File: src/rtl/fpu_pkg.sv
// Shared types and format helpers for the parameterised add/sub FPU.
// Format words are built at a fixed maximum width; callers slice to their own width.
package fpu_pkg;

    typedef enum logic [2:0] {
        IDLE,
        ALIGN,
        ADD,
        NORM,
        ROUND,
        DONE
    } fpu_state_e;

    localparam int FLAG_W        = 4;
    localparam int FLG_INVALID   = 3;
    localparam int FLG_OVERFLOW  = 2;
    localparam int FLG_UNDERFLOW = 1;
    localparam int FLG_INEXACT   = 0;

    // guard, round, sticky
    localparam int GRS_W = 3;

    localparam int MAX_W = 64;
    typedef logic [MAX_W-1:0] fpu_word_t;

    function automatic int fpu_bias(input int exp_w);
        return (1 << (exp_w - 1)) - 1;
    endfunction

    function automatic fpu_word_t fpu_inf(input int exp_w, input int man_w, input logic sign);
        fpu_word_t w;
        w = ((fpu_word_t'(1) << exp_w) - fpu_word_t'(1)) << man_w;
        w = w | (fpu_word_t'(sign) << (exp_w + man_w));
        return w;
    endfunction

    function automatic fpu_word_t fpu_nan(input int exp_w, input int man_w);
        return fpu_inf(exp_w, man_w, 1'b0) | (fpu_word_t'(1) << (man_w - 1));
    endfunction

endpackage

File: src/rtl/param_fpu_addsub_if.sv
// Operand/result handshake bundle for param_fpu_addsub.
interface param_fpu_addsub_if
    import fpu_pkg::*;
#(
    parameter int EXP_W = 4,
    parameter int MAN_W = 3
);
    localparam int W = 1 + EXP_W + MAN_W;

    logic [W-1:0]      a;
    logic [W-1:0]      b;
    logic              op;
    logic              in_valid;
    logic              in_ready;
    logic [W-1:0]      result;
    logic [FLAG_W-1:0] flags;
    logic              out_valid;
    logic              out_ready;

    modport master (
        output a, b, op, in_valid, out_ready,
        input  in_ready, result, flags, out_valid
    );

    modport slave (
        input  a, b, op, in_valid, out_ready,
        output in_ready, result, flags, out_valid
    );

endinterface

File: src/rtl/fpu_round_rne.sv
// Round-to-nearest-even on a normalised significand with guard/round/sticky.
// A carry out of the significand bumps the exponent and leaves a zero fraction.
module fpu_round_rne #(
    parameter int EXP_W = 4,
    parameter int MAN_W = 3
) (
    input  logic [MAN_W:0]   sig_i,
    input  logic             guard_i,
    input  logic             round_i,
    input  logic             sticky_i,
    input  logic [EXP_W:0]   exp_i,
    output logic [MAN_W-1:0] frac_o,
    output logic [EXP_W:0]   exp_o,
    output logic             inexact_o
);
    localparam int XW = EXP_W + 1;
    localparam int RW = MAN_W + 2;

    logic          up;
    logic [RW-1:0] sum;

    always_comb begin
        up        = guard_i & (round_i | sticky_i | sig_i[0]);
        sum       = {1'b0, sig_i} + RW'(up);
        inexact_o = guard_i | round_i | sticky_i;
        if (sum[RW-1]) begin
            frac_o = sum[MAN_W:1];
            exp_o  = exp_i + XW'(1);
        end else begin
            frac_o = sum[MAN_W-1:0];
            exp_o  = exp_i;
        end
    end

endmodule

File: src/rtl/param_fpu_addsub.sv
// Multi-cycle floating-point adder/subtractor, one operation in flight.
// Datapath: ALIGN -> ADD -> NORM (one shift per cycle) -> ROUND -> DONE.
module param_fpu_addsub
    import fpu_pkg::*;
#(
    parameter int EXP_W = 4,
    parameter int MAN_W = 3
) (
    input  logic              clk,
    input  logic              rst,
    param_fpu_addsub_if.slave bus
);
    localparam int W     = 1 + EXP_W + MAN_W;
    localparam int SW    = MAN_W + 1 + GRS_W;
    localparam int XW    = EXP_W + 1;
    localparam int CLAMP = MAN_W + GRS_W;
    localparam logic [EXP_W-1:0] EXP_ONES = '1;
    localparam logic [W-1:0]     QNAN     = W'(fpu_nan(EXP_W, MAN_W));
    localparam logic [GRS_W-1:0] GRS0     = '0;
    localparam logic [SW-1:0]    ONES_SW  = '1;

    fpu_state_e state_q, state_d;

    logic [W-1:0]      a_q, a_d, b_q, b_d;
    logic              op_q, op_d;
    logic [SW:0]       man_q, man_d;
    logic [SW-1:0]     sml_q, sml_d;
    logic [XW-1:0]     exp_q, exp_d;
    logic              sign_q, sign_d, sub_q, sub_d, uf_q, uf_d;
    logic [W-1:0]      result_q, result_d;
    logic [FLAG_W-1:0] flags_q, flags_d;

    // operand decode; b carries its effective sign
    logic             sa, sb;
    logic [EXP_W-1:0] ea, eb;
    logic [MAN_W-1:0] fa, fb;
    assign {sa, ea, fa} = a_q;
    assign sb = b_q[W-1] ^ op_q;
    assign eb = b_q[W-2:MAN_W];
    assign fb = b_q[MAN_W-1:0];

    logic za, zb, ia, ib, na, nb;
    assign za = (ea == '0);
    assign zb = (eb == '0);
    assign ia = (ea == EXP_ONES) && (fa == '0);
    assign ib = (eb == EXP_ONES) && (fb == '0);
    assign na = (ea == EXP_ONES) && (fa != '0);
    assign nb = (eb == EXP_ONES) && (fb != '0);

    logic              special;
    logic [W-1:0]      spec_res;
    logic [FLAG_W-1:0] spec_flg;

    always_comb begin
        special  = 1'b1;
        spec_res = '0;
        spec_flg = '0;
        if (na || nb || (ia && ib && (sa != sb))) begin
            spec_res              = QNAN;
            spec_flg[FLG_INVALID] = 1'b1;
        end else if (ia) begin
            spec_res = a_q;
        end else if (ib) begin
            spec_res = {sb, eb, fb};
        end else if (za && zb) begin
            spec_res = '0;
        end else if (za) begin
            spec_res = {sb, eb, fb};
        end else if (zb) begin
            spec_res = a_q;
        end else begin
            special = 1'b0;
        end
    end

    // alignment: larger magnitude first, smaller shifted right with sticky
    logic             a_big, s_big;
    logic [EXP_W-1:0] e_big, e_sml, ediff;
    logic [MAN_W-1:0] f_big, f_sml;
    logic [SW-1:0]    sig_sml, sml_shift;
    logic             lost;

    assign a_big = (a_q[W-2:0] >= b_q[W-2:0]);
    assign e_big = a_big ? ea : eb;
    assign e_sml = a_big ? eb : ea;
    assign f_big = a_big ? fa : fb;
    assign f_sml = a_big ? fb : fa;
    assign s_big = a_big ? sa : sb;
    assign ediff = e_big - e_sml;

    always_comb begin
        sig_sml      = {1'b1, f_sml, GRS0};
        lost         = |(sig_sml & ~(ONES_SW << ediff));
        sml_shift    = sig_sml >> ediff;
        sml_shift[0] = sml_shift[0] | lost;
        // beyond the sticky position only the nonzero-ness survives
        if (int'(ediff) >= CLAMP) sml_shift = SW'(1);
    end

    logic [SW:0] sum;
    logic        sum_zero;
    assign sum      = sub_q ? (man_q - {1'b0, sml_q}) : (man_q + {1'b0, sml_q});
    assign sum_zero = (sum == '0);

    logic carry, lead, norm_shl;
    assign carry    = man_q[SW];
    assign lead     = man_q[SW-1];
    assign norm_shl = !carry && !lead && (exp_q > XW'(1));

    logic [MAN_W-1:0] rnd_frac;
    logic [XW-1:0]    rnd_exp;
    logic             rnd_inx;

    fpu_round_rne #(.EXP_W(EXP_W), .MAN_W(MAN_W)) u_round (
        .sig_i     (man_q[SW-1:GRS_W]),
        .guard_i   (man_q[2]),
        .round_i   (man_q[1]),
        .sticky_i  (man_q[0]),
        .exp_i     (exp_q),
        .frac_o    (rnd_frac),
        .exp_o     (rnd_exp),
        .inexact_o (rnd_inx)
    );

    always_ff @(posedge clk or posedge rst) begin
        if (rst) state_q <= IDLE;
        else     state_q <= state_d;
    end

    always_comb begin
        state_d = state_q;
        case (state_q)
            IDLE:    if (bus.in_valid) state_d = ALIGN;
            ALIGN:   state_d = ADD;
            ADD:     state_d = (special || sum_zero) ? DONE : NORM;
            NORM:    if (!norm_shl) state_d = ROUND;
            ROUND:   state_d = DONE;
            DONE:    if (bus.out_ready) state_d = IDLE;
            default: state_d = IDLE;
        endcase
    end

    always_comb begin
        bus.in_ready  = (state_q == IDLE) && !rst;
        bus.out_valid = (state_q == DONE);
        bus.result    = result_q;
        bus.flags     = flags_q;
    end

    always_comb begin
        a_d      = a_q;
        b_d      = b_q;
        op_d     = op_q;
        man_d    = man_q;
        sml_d    = sml_q;
        exp_d    = exp_q;
        sign_d   = sign_q;
        sub_d    = sub_q;
        uf_d     = uf_q;
        result_d = result_q;
        flags_d  = flags_q;
        case (state_q)
            IDLE: begin
                if (bus.in_valid) begin
                    a_d  = bus.a;
                    b_d  = bus.b;
                    op_d = bus.op;
                end
            end
            ALIGN: begin
                man_d  = {1'b0, 1'b1, f_big, GRS0};
                sml_d  = sml_shift;
                exp_d  = {1'b0, e_big};
                sign_d = s_big;
                sub_d  = sa ^ sb;
                uf_d   = 1'b0;
            end
            ADD: begin
                man_d = sum;
                if (special) begin
                    result_d = spec_res;
                    flags_d  = spec_flg;
                end else if (sum_zero) begin
                    result_d = '0;
                    flags_d  = '0;
                end
            end
            NORM: begin
                if (carry) begin
                    man_d = {1'b0, man_q[SW:2], man_q[1] | man_q[0]};
                    exp_d = exp_q + XW'(1);
                end else if (norm_shl) begin
                    man_d = man_q << 1;
                    exp_d = exp_q - XW'(1);
                end else if (!lead) begin
                    uf_d = 1'b1;
                end
            end
            ROUND: begin
                flags_d = '0;
                if (uf_q) begin
                    result_d               = '0;
                    flags_d[FLG_UNDERFLOW] = 1'b1;
                end else if (rnd_exp >= {1'b0, EXP_ONES}) begin
                    result_d              = W'(fpu_inf(EXP_W, MAN_W, sign_q));
                    flags_d[FLG_OVERFLOW] = 1'b1;
                    flags_d[FLG_INEXACT]  = 1'b1;
                end else begin
                    result_d             = {sign_q, rnd_exp[EXP_W-1:0], rnd_frac};
                    flags_d[FLG_INEXACT] = rnd_inx;
                end
            end
            default: ;
        endcase
    end

    always_ff @(posedge clk or posedge rst) begin
        if (rst) begin
            a_q      <= '0;
            b_q      <= '0;
            op_q     <= 1'b0;
            man_q    <= '0;
            sml_q    <= '0;
            exp_q    <= '0;
            sign_q   <= 1'b0;
            sub_q    <= 1'b0;
            uf_q     <= 1'b0;
            result_q <= '0;
            flags_q  <= '0;
        end else begin
            a_q      <= a_d;
            b_q      <= b_d;
            op_q     <= op_d;
            man_q    <= man_d;
            sml_q    <= sml_d;
            exp_q    <= exp_d;
            sign_q   <= sign_d;
            sub_q    <= sub_d;
            uf_q     <= uf_d;
            result_q <= result_d;
            flags_q  <= flags_d;
        end
    end

endmodule

File: src/flat_wrapper.sv
// flat-port wrapper written by rule: the top's interface ports become plain ports
module param_fpu_addsub_flat import fpu_pkg::*;
#(
    parameter int EXP_W = 4,
    parameter int MAN_W = 3
)
  (clk, rst, bus_a, bus_b, bus_op, bus_in_valid, bus_out_ready, bus_in_ready, bus_result, bus_flags, bus_out_valid);
  param_fpu_addsub_if #(.EXP_W(EXP_W), .MAN_W(MAN_W)) bus_i ();
  input  logic clk;
  input  logic rst;
  input wire logic [$bits(bus_i.a)-1:0] bus_a;
  input wire logic [$bits(bus_i.b)-1:0] bus_b;
  input wire logic [$bits(bus_i.op)-1:0] bus_op;
  input wire logic [$bits(bus_i.in_valid)-1:0] bus_in_valid;
  input wire logic [$bits(bus_i.out_ready)-1:0] bus_out_ready;
  output wire logic [$bits(bus_i.in_ready)-1:0] bus_in_ready;
  output wire logic [$bits(bus_i.result)-1:0] bus_result;
  output wire logic [$bits(bus_i.flags)-1:0] bus_flags;
  output wire logic [$bits(bus_i.out_valid)-1:0] bus_out_valid;
  assign bus_i.a = bus_a;
  assign bus_i.b = bus_b;
  assign bus_i.op = bus_op;
  assign bus_i.in_valid = bus_in_valid;
  assign bus_i.out_ready = bus_out_ready;
  assign bus_in_ready = bus_i.in_ready;
  assign bus_result = bus_i.result;
  assign bus_flags = bus_i.flags;
  assign bus_out_valid = bus_i.out_valid;
  param_fpu_addsub #(.EXP_W(EXP_W), .MAN_W(MAN_W)) u_core (.clk(clk), .rst(rst), .bus(bus_i));
endmodule
File: config.mk
export PLATFORM = asap7
export DESIGN_NAME = param_fpu_addsub_flat
export DESIGN_NICKNAME = d
export VERILOG_FILES = /design/src/rtl/fpu_pkg.sv /design/src/rtl/param_fpu_addsub_if.sv /design/src/rtl/fpu_round_rne.sv /design/src/rtl/param_fpu_addsub.sv /design/src/flat_wrapper.sv
export SDC_FILE = /design/constraint.sdc
export NUM_CORES = 1
export LEC_CHECK = 0
export ABC_CLOCK_PERIOD_IN_PS = 1114
export BUFFER_PORTS_ARGS = -buffer_cell BUFx2_ASAP7_75t_R
export CAP_MARGIN = 0
export CORE_ASPECT_RATIO = 1.25
export CORE_MARGIN = 1
export CORE_UTILIZATION = 35
export CORNER = TC
export DETAILED_ROUTE_END_ITERATION = 10
export SKIP_CTS_REPAIR_TIMING = 1
export SLEW_MARGIN = 20
export SYNTH_ARGS = -nofsm -noshare
export SYNTH_HDL_FRONTEND = slang
export SYNTH_SLANG_ARGS = --single-unit
File: constraint.sdc
# times in ps, capacitances in fF
create_clock -name clk -period 1114 [get_ports clk]
set_clock_uncertainty 10 [all_clocks]
set_input_delay 167.1 -clock clk [delete_from_list [all_inputs] [get_ports clk]]
set_output_delay 167.1 -clock clk [all_outputs]
set_load 5 [all_outputs]
* Word-level counts from Yosys, hierarchy flattened
Cells that the tools add are included.
** Cells by class
- $lt $le $gt $ge :: 4
- Reductions and logical operators :: 34
- Muxes and demuxes :: 50
- Shift-type cells :: 2
- Bitwise gates (word level) :: 10
- Add/sub/neg operators :: 6
- Eq/ne operators :: 15
** Operator list (number)
- 2-to-1 mux 8 bit :: 12
- one-hot mux 8 bit (3 select lines) :: 1
- 2-to-1 mux 3 bit :: 7
- one-hot mux 3 bit (6 select lines) :: 1
- 2-to-1 mux 1 bit :: 16
- 2-to-1 mux 4 bit :: 4
- one-hot mux 8 bit (2 select lines) :: 1
- 2-to-1 mux 5 bit :: 3
- 2-to-1 mux 7 bit :: 2
- logical AND 1 bit :: 10
- != test 2 bit, second input constant :: 5
- one-hot mux 5 bit (2 select lines) :: 1
- logical NOT 3 bit :: 3
- nonzero test 3 bit :: 3
- adder 8 x 7 -> 8 bit :: 1
- equality test 4 bit, second input constant :: 2
- logical NOT 4 bit :: 2
- logical NOT 8 bit :: 1
- one-hot mux 4 bit (2 select lines) :: 1
- AND reduction 2 bit :: 4
- subtractor 8 x 7 -> 8 bit :: 1
- bitwise AND 7 bit :: 1
- greater-or-equal comparator 7 bit :: 1
- NOT 7 bit :: 1
- other kinds (24) :: 37
** Word-level totals
- Word-level logic and storage cells :: 134
- Input bits :: 21
- Register bits after elaboration :: 55

* Logic depth before layout (Yosys ltp)
Gate-level depths: netlist of run 1.
- Word-level depth :: 10
- Mapped depth :: 13
- Mapped depth without buffers :: 11

* Modules after synthesis
Synthesis of run 1 repeated with hierarchy kept, for this count alone.
** Unflattened totals
- Cell total of the unflattened synthesis :: 533
- Area total of the unflattened synthesis :: 69.328 um^2
** By module, submodules not included
- param_fpu_addsub :: sequential area each 20.849 um^2, area each 66.937 um^2, times used 1, cells each 514
- fpu_round_rne :: sequential area each 0.000 um^2, area each 2.391 um^2, times used 1, cells each 19

* Worst setup path before layout of run 1
OpenSTA, ideal clock, no wires.
- Kind :: input to output
- Start :: in rst
- End :: out bus_in_ready
- Slack :: 544.6 ps
- Arrival time :: 392.3 ps
- Cell stages on the path :: 2
- Path buffers :: 0
- Cells stage by stage :: INVx1 -> AND2x2
** Between the ends
- Cells in the longest elaborated chain, start to end :: 2
** Ends and longest elaborated chain
- start, declared :: RTL line flat_wrapper.sv:10 : input logic rst;
- logical NOT 1 bit (no source line)
- logical AND 1 bit :: RTL line param_fpu_addsub.sv:144 : bus.in_ready = (state_q == IDLE) && !rst;
- end, declared :: RTL line flat_wrapper.sv:16 : output wire logic [$bits(bus_i.in_ready)-1:0] bus_in_ready;
No other way between the ends.

* Worst setup path in the final report of run 1
- Start :: reg u_core.sml_q[0]
- End :: reg u_core.state_q[2]
** Between the ends
- Cells in the longest elaborated chain, start to end :: 6
- Elaborated cells between the ends (all ways) :: 7
- Those cells by class :: add/sub (2); mux (3); reduce/logical (2)
** Ends and longest elaborated chain
- start, declared :: RTL line param_fpu_addsub.sv:27 : logic [SW-1:0] sml_q, sml_d;
- start signal, assigned :: RTL line param_fpu_addsub.sv:235 : sml_q <= sml_d;
- adder 8 x 7 -> 8 bit or subtractor 8 x 7 -> 8 bit (tied branches) :: RTL line param_fpu_addsub.sv:102 : assign sum = sub_q ? (man_q - {1'b0, sml_q}) : (man_q + {1'b0, sml_q});
- 2-to-1 mux 8 bit (*) :: RTL line param_fpu_addsub.sv:102
- logical NOT 8 bit (*) :: RTL line param_fpu_addsub.sv:103 : assign sum_zero = (sum == '0);
- logical OR 1 bit (*) :: RTL line param_fpu_addsub.sv:135 : ADD: state_d = (special || sum_zero) ? DONE : NORM;
- 2-to-1 mux 3 bit (*) :: RTL line param_fpu_addsub.sv:135
- one-hot mux 3 bit (6 select lines) (*) :: RTL line param_fpu_addsub.sv:132 : case (state_q)
- end signal, assigned :: RTL line param_fpu_addsub.sv:127 : else state_q <= state_d;
- end, declared :: RTL line param_fpu_addsub.sv:22 : fpu_state_e state_q, state_d;
Every way passes the cells marked *; elsewhere a longest branch is shown, timed or not.
A chain may end at the register's enable or synchronous reset.

==> run_results.csv, run 1 <==
group,metric,value,unit
outcome,status,"finished, final reports clean",
critical_path,cp.depth,11,
critical_path,worst-path-buf-inv,1,
route,totalWireLength,1640,µm
critical_path,critPathKind,"reg -> reg",
route,viasPerCell,7.39,
critical_path,r2r_cells,11,
route,wl_m2,605,µm
route,route.m3.wl,902,µm
critical_path,rrSetupSlack,561,ps
placed_design,dp_hpwl,1280,µm
timing,max_slew_margin,42.6,%
route,drc,0,
clocking,clockBufferDepth,2,
die,die_x,14.9,µm
placed_design,port_buffers,34,
global_route,grt_pass1_wl,2530,µm
route,drtIter0Drc,122,
clocking,numCtsBuffers,5,
clocking,cts.sinks,55,
timing,finalMaxSlewViolations,0,
final_layout,drive_gt1_share,30.0,%
route,top_layer,"M5",
route,dr.pass1.iters,3,
route,dr_wl_m4,87,µm
yosys,yosys.area.top_type,"DFFASRHQNx1",
hold_path,worstHoldPathCells,1,
die,placementRows,59,
yosys,yosys.area_share.simple,22.8,%
yosys,synth_comb_area_leader,"compound AO/OA/AOI/OAI gates",
yosys,synth_top_cell_area_share,28.7,%
global_route,grt_max_degree,55,
yosys,ys.flop_type,"DFFASRHQNx1",
yosys,syn-mean-instance-area,0.127,µm²
global_route,overflow,0,
timing,setup_slack,561,ps
critical_path,critPathMostFrequentCell,"AO211x2",
placed_design,post-place-ws,568,ps
hold_path,hold_end,"u_core.bus.flags[2]$_DFFE_PP0P_",
final_layout,diodes,0,
critical_path,timing.rr.end,"u_core.state_q[2]$_DFFE_PP0P_",
final_layout,area_growth_syn_to_layout,8.21,%
timing,final_hold_viol_count,0,
timing,setup_tns,0,ps
global_route,grt.total_usage,7.26,%
route,via_count,5554,
critical_path,end_kind,"flop",
clocking,clockRootBuffer,"BUFx4",
critical_path,crit_slowest_cell,"DFFASRHQNx1",
final_layout,nets,657,
critical_path,cp.required,1148,ps
route,wl_per_cell,2.18,µm
timing,final.period_utilization,49.6,%
hold_path,hp-start,"u_core.bus.flags[2]$_DFFE_PP0P_",
route,ant_nets,0,
yosys,synth_seq_cells,55,
critical_path,start_kind,"flop",
die,chipHeight,18.1,µm
clocking,clkLatencyLatePin,60,ps
timing,setup-violations-final,0,
yosys,synth_xor_area_share,6.88,%
yosys,ys_types,44,
timing,fin_hold_ws,47.0,ps
yosys,synth_cells,573,
yosys,synthesis.area,72.7,µm²
yosys,ys_seq_area_share,28.7,%
timing,rsz0062_at_grt,"false",
clocking,clk_pin_slew,29,ps
critical_path,worstPathMaxFanout,13,
clocking,htreeDepth,2,
die,die_area,270,µm²
critical_path,cp_cell_sequence,"INVx1 > AND2x2 > XNOR2x2 > FAx1 > AO31x2 > AO221x1 > AND4x1 > AO211x2 > AND5x2 > AO211x2 > OA21x2",
critical_path,crit_family,"compound AO/OA/AOI/OAI gates",
clocking,cts_tree,"done",
yosys,async_flop_share,100,%
yosys,synthAdderAreaFrac,0.462,%
yosys,synth-compound-area-share,32.8,%
timing,tightest_slew,184,ps
critical_path,crit_arrival,587,ps
hold_path,hold_path.class,"reg -> reg",
global_route,first_global_vias,4849,
critical_path,reg2reg_from,"u_core.sml_q[0]$_DFFE_PP0P_",
run,drv_cap,0,
timing,fmaxAchievable,1810,MHz
yosys,ys_top_cells_by_area,"DFFASRHQNx1, AO21x1, OA21x2",
placed_design,finalWeightedCongestion,0.537,
die,core,205,µm²
die,ios,35,
yosys,synth_warnings,1,
die,start_util,35.5,%
critical_path,cp_slowest_stage_delay,108,ps
timing,fin_crit,553,ps
==> registers in the layout, summed over array words and instances (netlist names), 3 cells and up <==
signal	count
u_core.a_q	8
u_core.b_q	8
u_core.bus.flags	4
u_core.bus.result	8
u_core.exp_q	5
u_core.man_q	8
u_core.sml_q	7
u_core.state_q	3
==> routing by layer <==
metal | track usage [%] | up-vias
M5 | 1.73 | 0
M2 | 15.4 | 3149
M6 | 0 | 0
M1 | - | 2093
M7 | 0 | -
M4 | 1.07 | 32
M3 | 16.7 | 280
==> Yosys cell counts (2+ instances only) <==
master	count
INVx1	68
AO21x1	63
DFFASRHQNx1	55
OA21x2	41
NAND2x1	40
AND2x2	30
OR3x1	28
BUFx2	26
AND3x1	22
XNOR2x2	21
OA211x2	20
OAI21x1	15
AO32x1	12
NOR2x1	12
OR2x2	11
AND4x1	10
AOI21x1	10
AOI22x1	10
AO221x1	8
OAI22x1	8
OR4x1	8
XOR2x2	8
AO22x1	6
NAND3x1	6
AO211x2	4
BUFx6f	4
AO31x2	3
AOI211x1	3
BUFx3	3
AND5x2	2
NOR3x1	2
XNOR2x1	2
==> stage by stage <==
step           instances  instance area, µm²  utilization (%)
6_report             752                78.6             38.4
5_1_grt              752                78.6             38.4
4_1_cts              752                78.6             38.4
3_5_place_dp         746                78.0             38.1
3_3_place_gp         746                78.0             38.1
2_1_floorplan        627                75.0                -
==> worst register-to-register path, stage by stage (launching register included) <==
cell         delay, ps
DFFASRHQNx1        108
INVx1               39
AND2x2              29
XNOR2x2             37
FAx1                50
AO31x2              38
AO221x1             31
AND4x1              33
AO211x2             27
AND5x2              42
AO211x2             59
OA21x2              35
==> how the worst max path moves through the flow <==
stage	startpoint	endpoint
after CTS	u_core.sml_q[0]$_DFFE_PP0P_	u_core.state_q[2]$_DFFE_PP0P_
after detailed placement	u_core.sml_q[0]$_DFFE_PP0P_	u_core.state_q[2]$_DFFE_PP0P_
after global placement	u_core.sml_q[0]$_DFFE_PP0P_	u_core.state_q[2]$_DFFE_PP0P_
after global routing	u_core.sml_q[0]$_DFFE_PP0P_	u_core.state_q[2]$_DFFE_PP0P_
final	u_core.sml_q[0]$_DFFE_PP0P_	u_core.state_q[2]$_DFFE_PP0P_
after floorplan	rst	bus_in_ready
==> layout make-up <==
cell class,count,area (µm²)
Inverter,69,3.08
Clock buffer,6,0.583
Tie cell,55,2.41
Tap cell,118,3.44
Timing Repair Buffer,35,2.57
Sequential cell,55,20.8
Multi-Input combinational cell,414,45.7
Fill cell,1024,126
==> cell usage in the layout (no fill, tap or decap), types with 22 or more instances in the layout <==
| cell | instances |
|---|---|
| NAND2x1 | 40 |
| INVx1 | 67 |
| OA21x2 | 41 |
| TIEHIx1 | 55 |
| AND2x2 | 30 |
| DFFASRHQNx1 | 55 |
| OR3x1 | 28 |
| AND3x1 | 22 |
| BUFx2 | 35 |
| AO21x1 | 63 |
==> cells by family (layout without fill, tap and decap cells) <==
logic type	count (synthesis)	in the layout
other cells	1	55
flops	55	55
compound gates	207	207
simple gates	174	174
xor+xnor	31	31
fa+ha+maj	2	2
buf+inv	103	110
Power of run 1 is left out: the tool's default activity adds up to more than one toggle a clock period on the data nets, which glitch-free logic cannot reach.
==> run 2: changes to the inputs <==
ABC_AREA = 1   (was not set)
ABC_CLOCK_PERIOD_IN_PS = 487   (was 1114)
clock period = 487 ps   (was 1114 ps; I/O delays follow)
==> run 2 against run 1 <==
Compared with the run above: worst hold slack got worse by 29 ps; first-iteration DRC count decreased by 8.2%; utilization increased by 2.3 points; global-route usage increased by 0.26 points.
==> run_results.csv, run 2 <==
group,metric,value,unit
final_layout,area_growth_syn_to_layout,13.7,%
yosys,yosys.area.top_type,"DFFASRHQNx1",
yosys,ys.flop_type,"DFFASRHQNx1",
critical_path,reg2reg_from,"u_core.b_q[4]$_DFFE_PP0P_",
route,totalWireLength,1570,µm
placed_design,dp_hpwl,1300,µm
clocking,clockBufferDepth,2,
run,drv_cap,0,
timing,fmaxAchievable,2150,MHz
yosys,synth_cells,595,
route,drtIter0Drc,112,
critical_path,rrSetupSlack,23,ps
final_layout,utilization,40.7,%
route,dr.pass1.iters,4,
global_route,first_global_vias,5101,
clocking,cts_tree,"done",
yosys,ys_types,42,
timing,max_slew_margin,46.9,%
global_route,grt.total_usage,7.52,%
final_layout,drive_gt1_share,21.5,%
timing,fin_crit,464,ps
final_layout,nets,718,
timing,final.period_utilization,95.4,%
yosys,syn-mean-instance-area,0.120,µm²
die,ios,35,
global_route,overflow,0,
placed_design,finalWeightedCongestion,0.565,
die,chipHeight,17.9,µm
die,die_area,265,µm²
yosys,async_flop_share,100,%
critical_path,critPathKind,"reg -> reg",
timing,final_hold_viol_count,0,
clocking,numCtsBuffers,5,
route,viasPerCell,6.53,
hold_path,hold_path.class,"in -> reg",
final_layout,final_common_cell,"INVx1",
route,drc,0,
critical_path,startpoint,"u_core.b_q[4]$_DFFE_PP0P_",
critical_path,timing.rr.end,"u_core.sml_q[0]$_DFFE_PP0P_",
critical_path,cp.required,523,ps
route,via_count,5312,
die,core,199,µm²
global_route,grt_max_degree,56,
critical_path,worstPathMaxFanout,9,
placed_design,post-place-ws,-0.886,ps
placed_design,dpl.cell_count,802,
timing,tightest_slew,170,ps
final_layout,final_cell_count_no_fill,813,
clocking,clockRootBuffer,"BUFx4",
timing,setup-violations-final,0,
critical_path,end_kind,"flop",
yosys,synth_top_cell_area_share,29.3,%
clocking,htreeDepth,2,
placed_design,port_buffers,34,
yosys,yosysMostFrequentCell,"INVx1",
die,die_x,14.8,µm
clocking,cts.sinks,55,
route,wl_per_cell,1.93,µm
timing,finalMaxSlewViolations,0,
global_route,grt_pass1_wl,2550,µm
critical_path,cp-endpoint,"u_core.sml_q[0]$_DFFE_PP0P_",
yosys,synthTopCellsByCount,"INVx1, NAND2x1, DFFASRHQNx1",
critical_path,start_kind,"flop",
final_layout,mostFrequentLayoutCells,"INVx1, NAND2x1, DFFASRHQNx1, TIEHIx1, NOR2x1",
die,start_util,35.8,%
yosys,synthesis.area,71.2,µm²
route,ant_nets,0,
critical_path,crit_arrival,500,ps
die,placementRows,58,
final_layout,diodes,0,
clocking,clkLatencyLatePin,63,ps
timing,setup_slack,22.6,ps
yosys,ys_seq_area_share,29.3,%
yosys,ys_top_cells_by_area,"DFFASRHQNx1, NAND2x1, NOR2x1",
critical_path,r2r_cells,16,
yosys,synth_seq_cells,55,
outcome,status,"finished, final reports clean",
clocking,clk_pin_slew,32,ps
yosys,synth_warnings,1,
timing,rsz0062_at_grt,"false",
final_layout,fillers,1010,
-- run 2: cell count changes after synthesis, sizes merged, moves of 22 or more --
cell	before	now
OAI21	15	37
INV	69	97
NAND2	40	84
AOI21	10	34
NOR2	12	54
OA21	41	17
OR3	28	6
-- run 2: stage by stage --
stage                     hold slack [ps]  instance area [µm²]  setup TNS (ps)
after floorplan                      44.8                 73.6               0
after detailed placement             47.0                 79.6           -1.04
after global placement               47.1                 79.6               0
after global routing                 14.9                 80.9               0
after CTS                            16.4                 80.6          -0.890
final                                18.0                 80.9               0
-- run 2: layer usage --
layer | part of all wire [%] | routed length (µm) | GRT usage, %
M4 | 6.1 | 96 | 1.60
M3 | 56 | 876 | 17.1
M7 | 0 | 0 | 0
M2 | 36 | 566 | 16.1
M6 | 0 | 0 | 0
M5 | 2.0 | 31 | 1.41
-- run 2: worst min-delay path by stage --
stage	from	end	slack, ps	cells past startpoint
floorplan	u_core.bus.flags[0]$_DFFE_PP0P_	u_core.bus.flags[0]$_DFFE_PP0P_	45	1
global placement	u_core.bus.flags[2]$_DFFE_PP0P_	u_core.bus.flags[2]$_DFFE_PP0P_	47	1
detailed placement	u_core.bus.flags[2]$_DFFE_PP0P_	u_core.bus.flags[2]$_DFFE_PP0P_	47	1
CTS	bus_b[7]	u_core.b_q[7]$_DFFE_PP0P_	16	2
global route	bus_b[7]	u_core.b_q[7]$_DFFE_PP0P_	15	2
finish	bus_b[7]	u_core.b_q[7]$_DFFE_PP0P_	18	2
-- run 2: cells by family after synthesis --
| group | Yosys count | synth area share (%) |
|---|---|---|
| AOI/OAI and AO/OA | 169 | 26.0 |
| other | 1 | 0.0614 |
| adders and majority gates | 2 | 0.471 |
| DFF | 55 | 29.3 |
| and+or+nand+nor | 223 | 28.8 |
| xor gates and xnor gates | 30 | 6.78 |
| buffers and inverters | 115 | 8.58 |
-- run 2: area by class of cell --
cell class / instances / area (µm²) / area share, %
clock buffers: 6 / 0.583 / 0.720
clock inverters: 2 / 0.394 / 0.486
inverters: 97 / 4.39 / 5.42
multi-input cells: 424 / 44.3 / 54.7
flip-flops and latches: 55 / 20.8 / 25.8
well taps: 116 / 3.38 / 4.18
tie cells: 55 / 2.41 / 2.97
repair buffers: 58 / 4.69 / 5.80
-- run 2: worst max-delay path, stage by stage (launching register included) --
cell and delay, ps:
DFFASRHQNx1 76, INVx1 26, NAND2x1 18, NAND2x1 26, NOR2x1 27, NAND2x1 24, AOI21x1 14, NAND2x1 26
NAND2x2 25, BUFx3 33, NAND2x1 17, OAI21x1 16, OAI21x1 15, XNOR2x2 49, AOI21x1 17, NOR2x1 16
AOI21x1 12
Power of run 2 is left out for the same reason.
==> run 3: changes to the inputs <==
BUFFER_PORTS_ARGS = -buffer_cell BUFx4_ASAP7_75t_R   (was -buffer_cell BUFx2_ASAP7_75t_R)
==> run 3 against run 2 <==
Compared with the run above: largest cell class unchanged; critical path depth down 2; sequential share of layout area down 0.21 points; flip-flop and latch count unchanged; highest routed layer unchanged; wire length down 1.9%; fmax down 1.2%; cell area up 0.83%; worst hold slack better by 4.7 ps; via count down 0.24%.
==> run_results.csv, run 3 (synthesis results as in run 2) <==
group,metric,value,unit
outcome,status,"finished, final reports clean",
die,chipHeight,17.9,µm
timing,setup-violations-final,0,
route,dr.pass1.iters,3,
critical_path,end_kind,"flop",
critical_path,startpoint,"u_core.a_q[3]$_DFFE_PP0P_",
route,drtIter0Drc,110,
critical_path,cp.required,522,ps
critical_path,r2r_cells,14,
timing,final_hold_viol_count,0,
timing,setup_tns,0,ps
critical_path,crit_arrival,505,ps
timing,fin_crit,470,ps
timing,fmaxAchievable,2130,MHz
route,drc,0,
final_layout,drive_gt1_share,21.0,%
route,ant_nets,0,
final_layout,final_common_cell,"INVx1",
clocking,clockBufferDepth,2,
final_layout,mostFrequentLayoutCells,"INVx1, NAND2x1, DFFASRHQNx1, TIEHIx1, NOR2x1",
critical_path,worstPathMaxFanout,12,
placed_design,finalWeightedCongestion,0.538,
placed_design,port_buffers,34,
critical_path,critPathKind,"reg -> reg",
run,drv_cap,0,
critical_path,reg2reg_from,"u_core.a_q[3]$_DFFE_PP0P_",
global_route,grt_pass1_wl,2480,µm
critical_path,timing.rr.end,"u_core.sml_q[0]$_DFFE_PP0P_",
final_layout,area_growth_syn_to_layout,14.6,%
critical_path,cp-endpoint,"u_core.sml_q[0]$_DFFE_PP0P_",
timing,tightest_slew,168,ps
global_route,overflow,0,
critical_path,start_kind,"flop",
timing,final.period_utilization,96.5,%
route,totalWireLength,1540,µm
route,wl_per_cell,1.90,µm
clocking,cts_tree,"done",
die,die_x,14.8,µm
timing,finalMaxSlewViolations,0,
die,die_area,265,µm²
clocking,htreeDepth,2,
route,via_count,5299,
clocking,cts.sinks,55,
clocking,numCtsBuffers,5,
timing,max_slew_margin,47.6,%
hold_path,hp-start,"bus_b[7]",
global_route,first_global_vias,4948,
critical_path,rrSetupSlack,17,ps
clocking,clockRootBuffer,"BUFx4",
route,viasPerCell,6.54,
final_layout,diodes,0,
die,start_util,35.8,%
global_route,grt_max_degree,56,
global_route,grt.total_usage,7.30,%
clocking,clk_pin_slew,35,ps
final_layout,nets,715,
die,placementRows,58,
die,core,199,µm²
clocking,clkLatencyLatePin,64,ps
die,ios,35,
placed_design,dp_hpwl,1280,µm
hold_path,hold_path.class,"in -> reg",
## run 3: metrics by stage
| step | area (µm²) | utilization, % | instances | hold WS [ps] | setup WS, ps |
|---|---|---|---|---|---|
| 3_5_place_dp | 80.3 | 40.4 | 799 | 47.4 | 7.34 |
| 2_1_floorplan | 73.6 | - | 649 | 44.8 | 21.4 |
| 3_3_place_gp | 80.3 | 40.4 | 799 | 47.0 | 18.3 |
| 6_report | 81.6 | 41.1 | 810 | 22.7 | 16.9 |
| 5_1_grt | 81.6 | 41.1 | 810 | 20.5 | -0.964 |
| 4_1_cts | 81.3 | 40.9 | 807 | 23.2 | 6.07 |
## run 3: layout make-up
| type | count | area, µm² |
|---|---|---|
| Clock buffer | 6 | 0.583 |
| Clock inverter | 2 | 0.394 |
| Fill cell | 1045 | 117 |
| Inverter | 97 | 4.39 |
| Multi-Input combinational cell | 424 | 44.2 |
| Sequential cell | 55 | 20.8 |
| Tap cell | 116 | 3.38 |
| Tie cell | 55 | 2.41 |
| Timing Repair Buffer | 55 | 5.42 |
## run 3: how the worst min path moves through the flow
stage / end / slack (ps) / depth (start not counted)
5_1_grt: u_core.b_q[7]$_DFFE_PP0P_ / 21 / 2
6_report: u_core.b_q[7]$_DFFE_PP0P_ / 23 / 2
3_5_place_dp: u_core.bus.flags[0]$_DFFE_PP0P_ / 47 / 1
4_1_cts: u_core.b_q[7]$_DFFE_PP0P_ / 23 / 2
3_3_place_gp: u_core.bus.flags[2]$_DFFE_PP0P_ / 47 / 1
2_1_floorplan: u_core.bus.flags[0]$_DFFE_PP0P_ / 45 / 1
## run 3: critical path: stages (launching register included)
cell         delay (ps)
DFFASRHQNx1          87
XOR2x2               52
NOR2x1               25
NAND2x1              25
AOI21x1              14
NAND2x1              23
NAND2x1              25
BUFx3                37
NAND2x1              21
OAI21x1              16
OAI21x1              16
XNOR2x2              49
AOI21x1              18
NOR2x1               15
AOI21x1              13
## run 3: per-layer routing
layer / GRT usage, % / up-vias / routed length (µm)
M7: 0 / - / 0
M6: 0 / 0 / 0
M5: 1.22 / 0 / 26
M4: 1.57 / 24 / 101
M3: 16.7 / 229 / 856
M2: 15.6 / 2955 / 556
M1: - / 2091 / -
Power of run 3 is left out for the same reason.
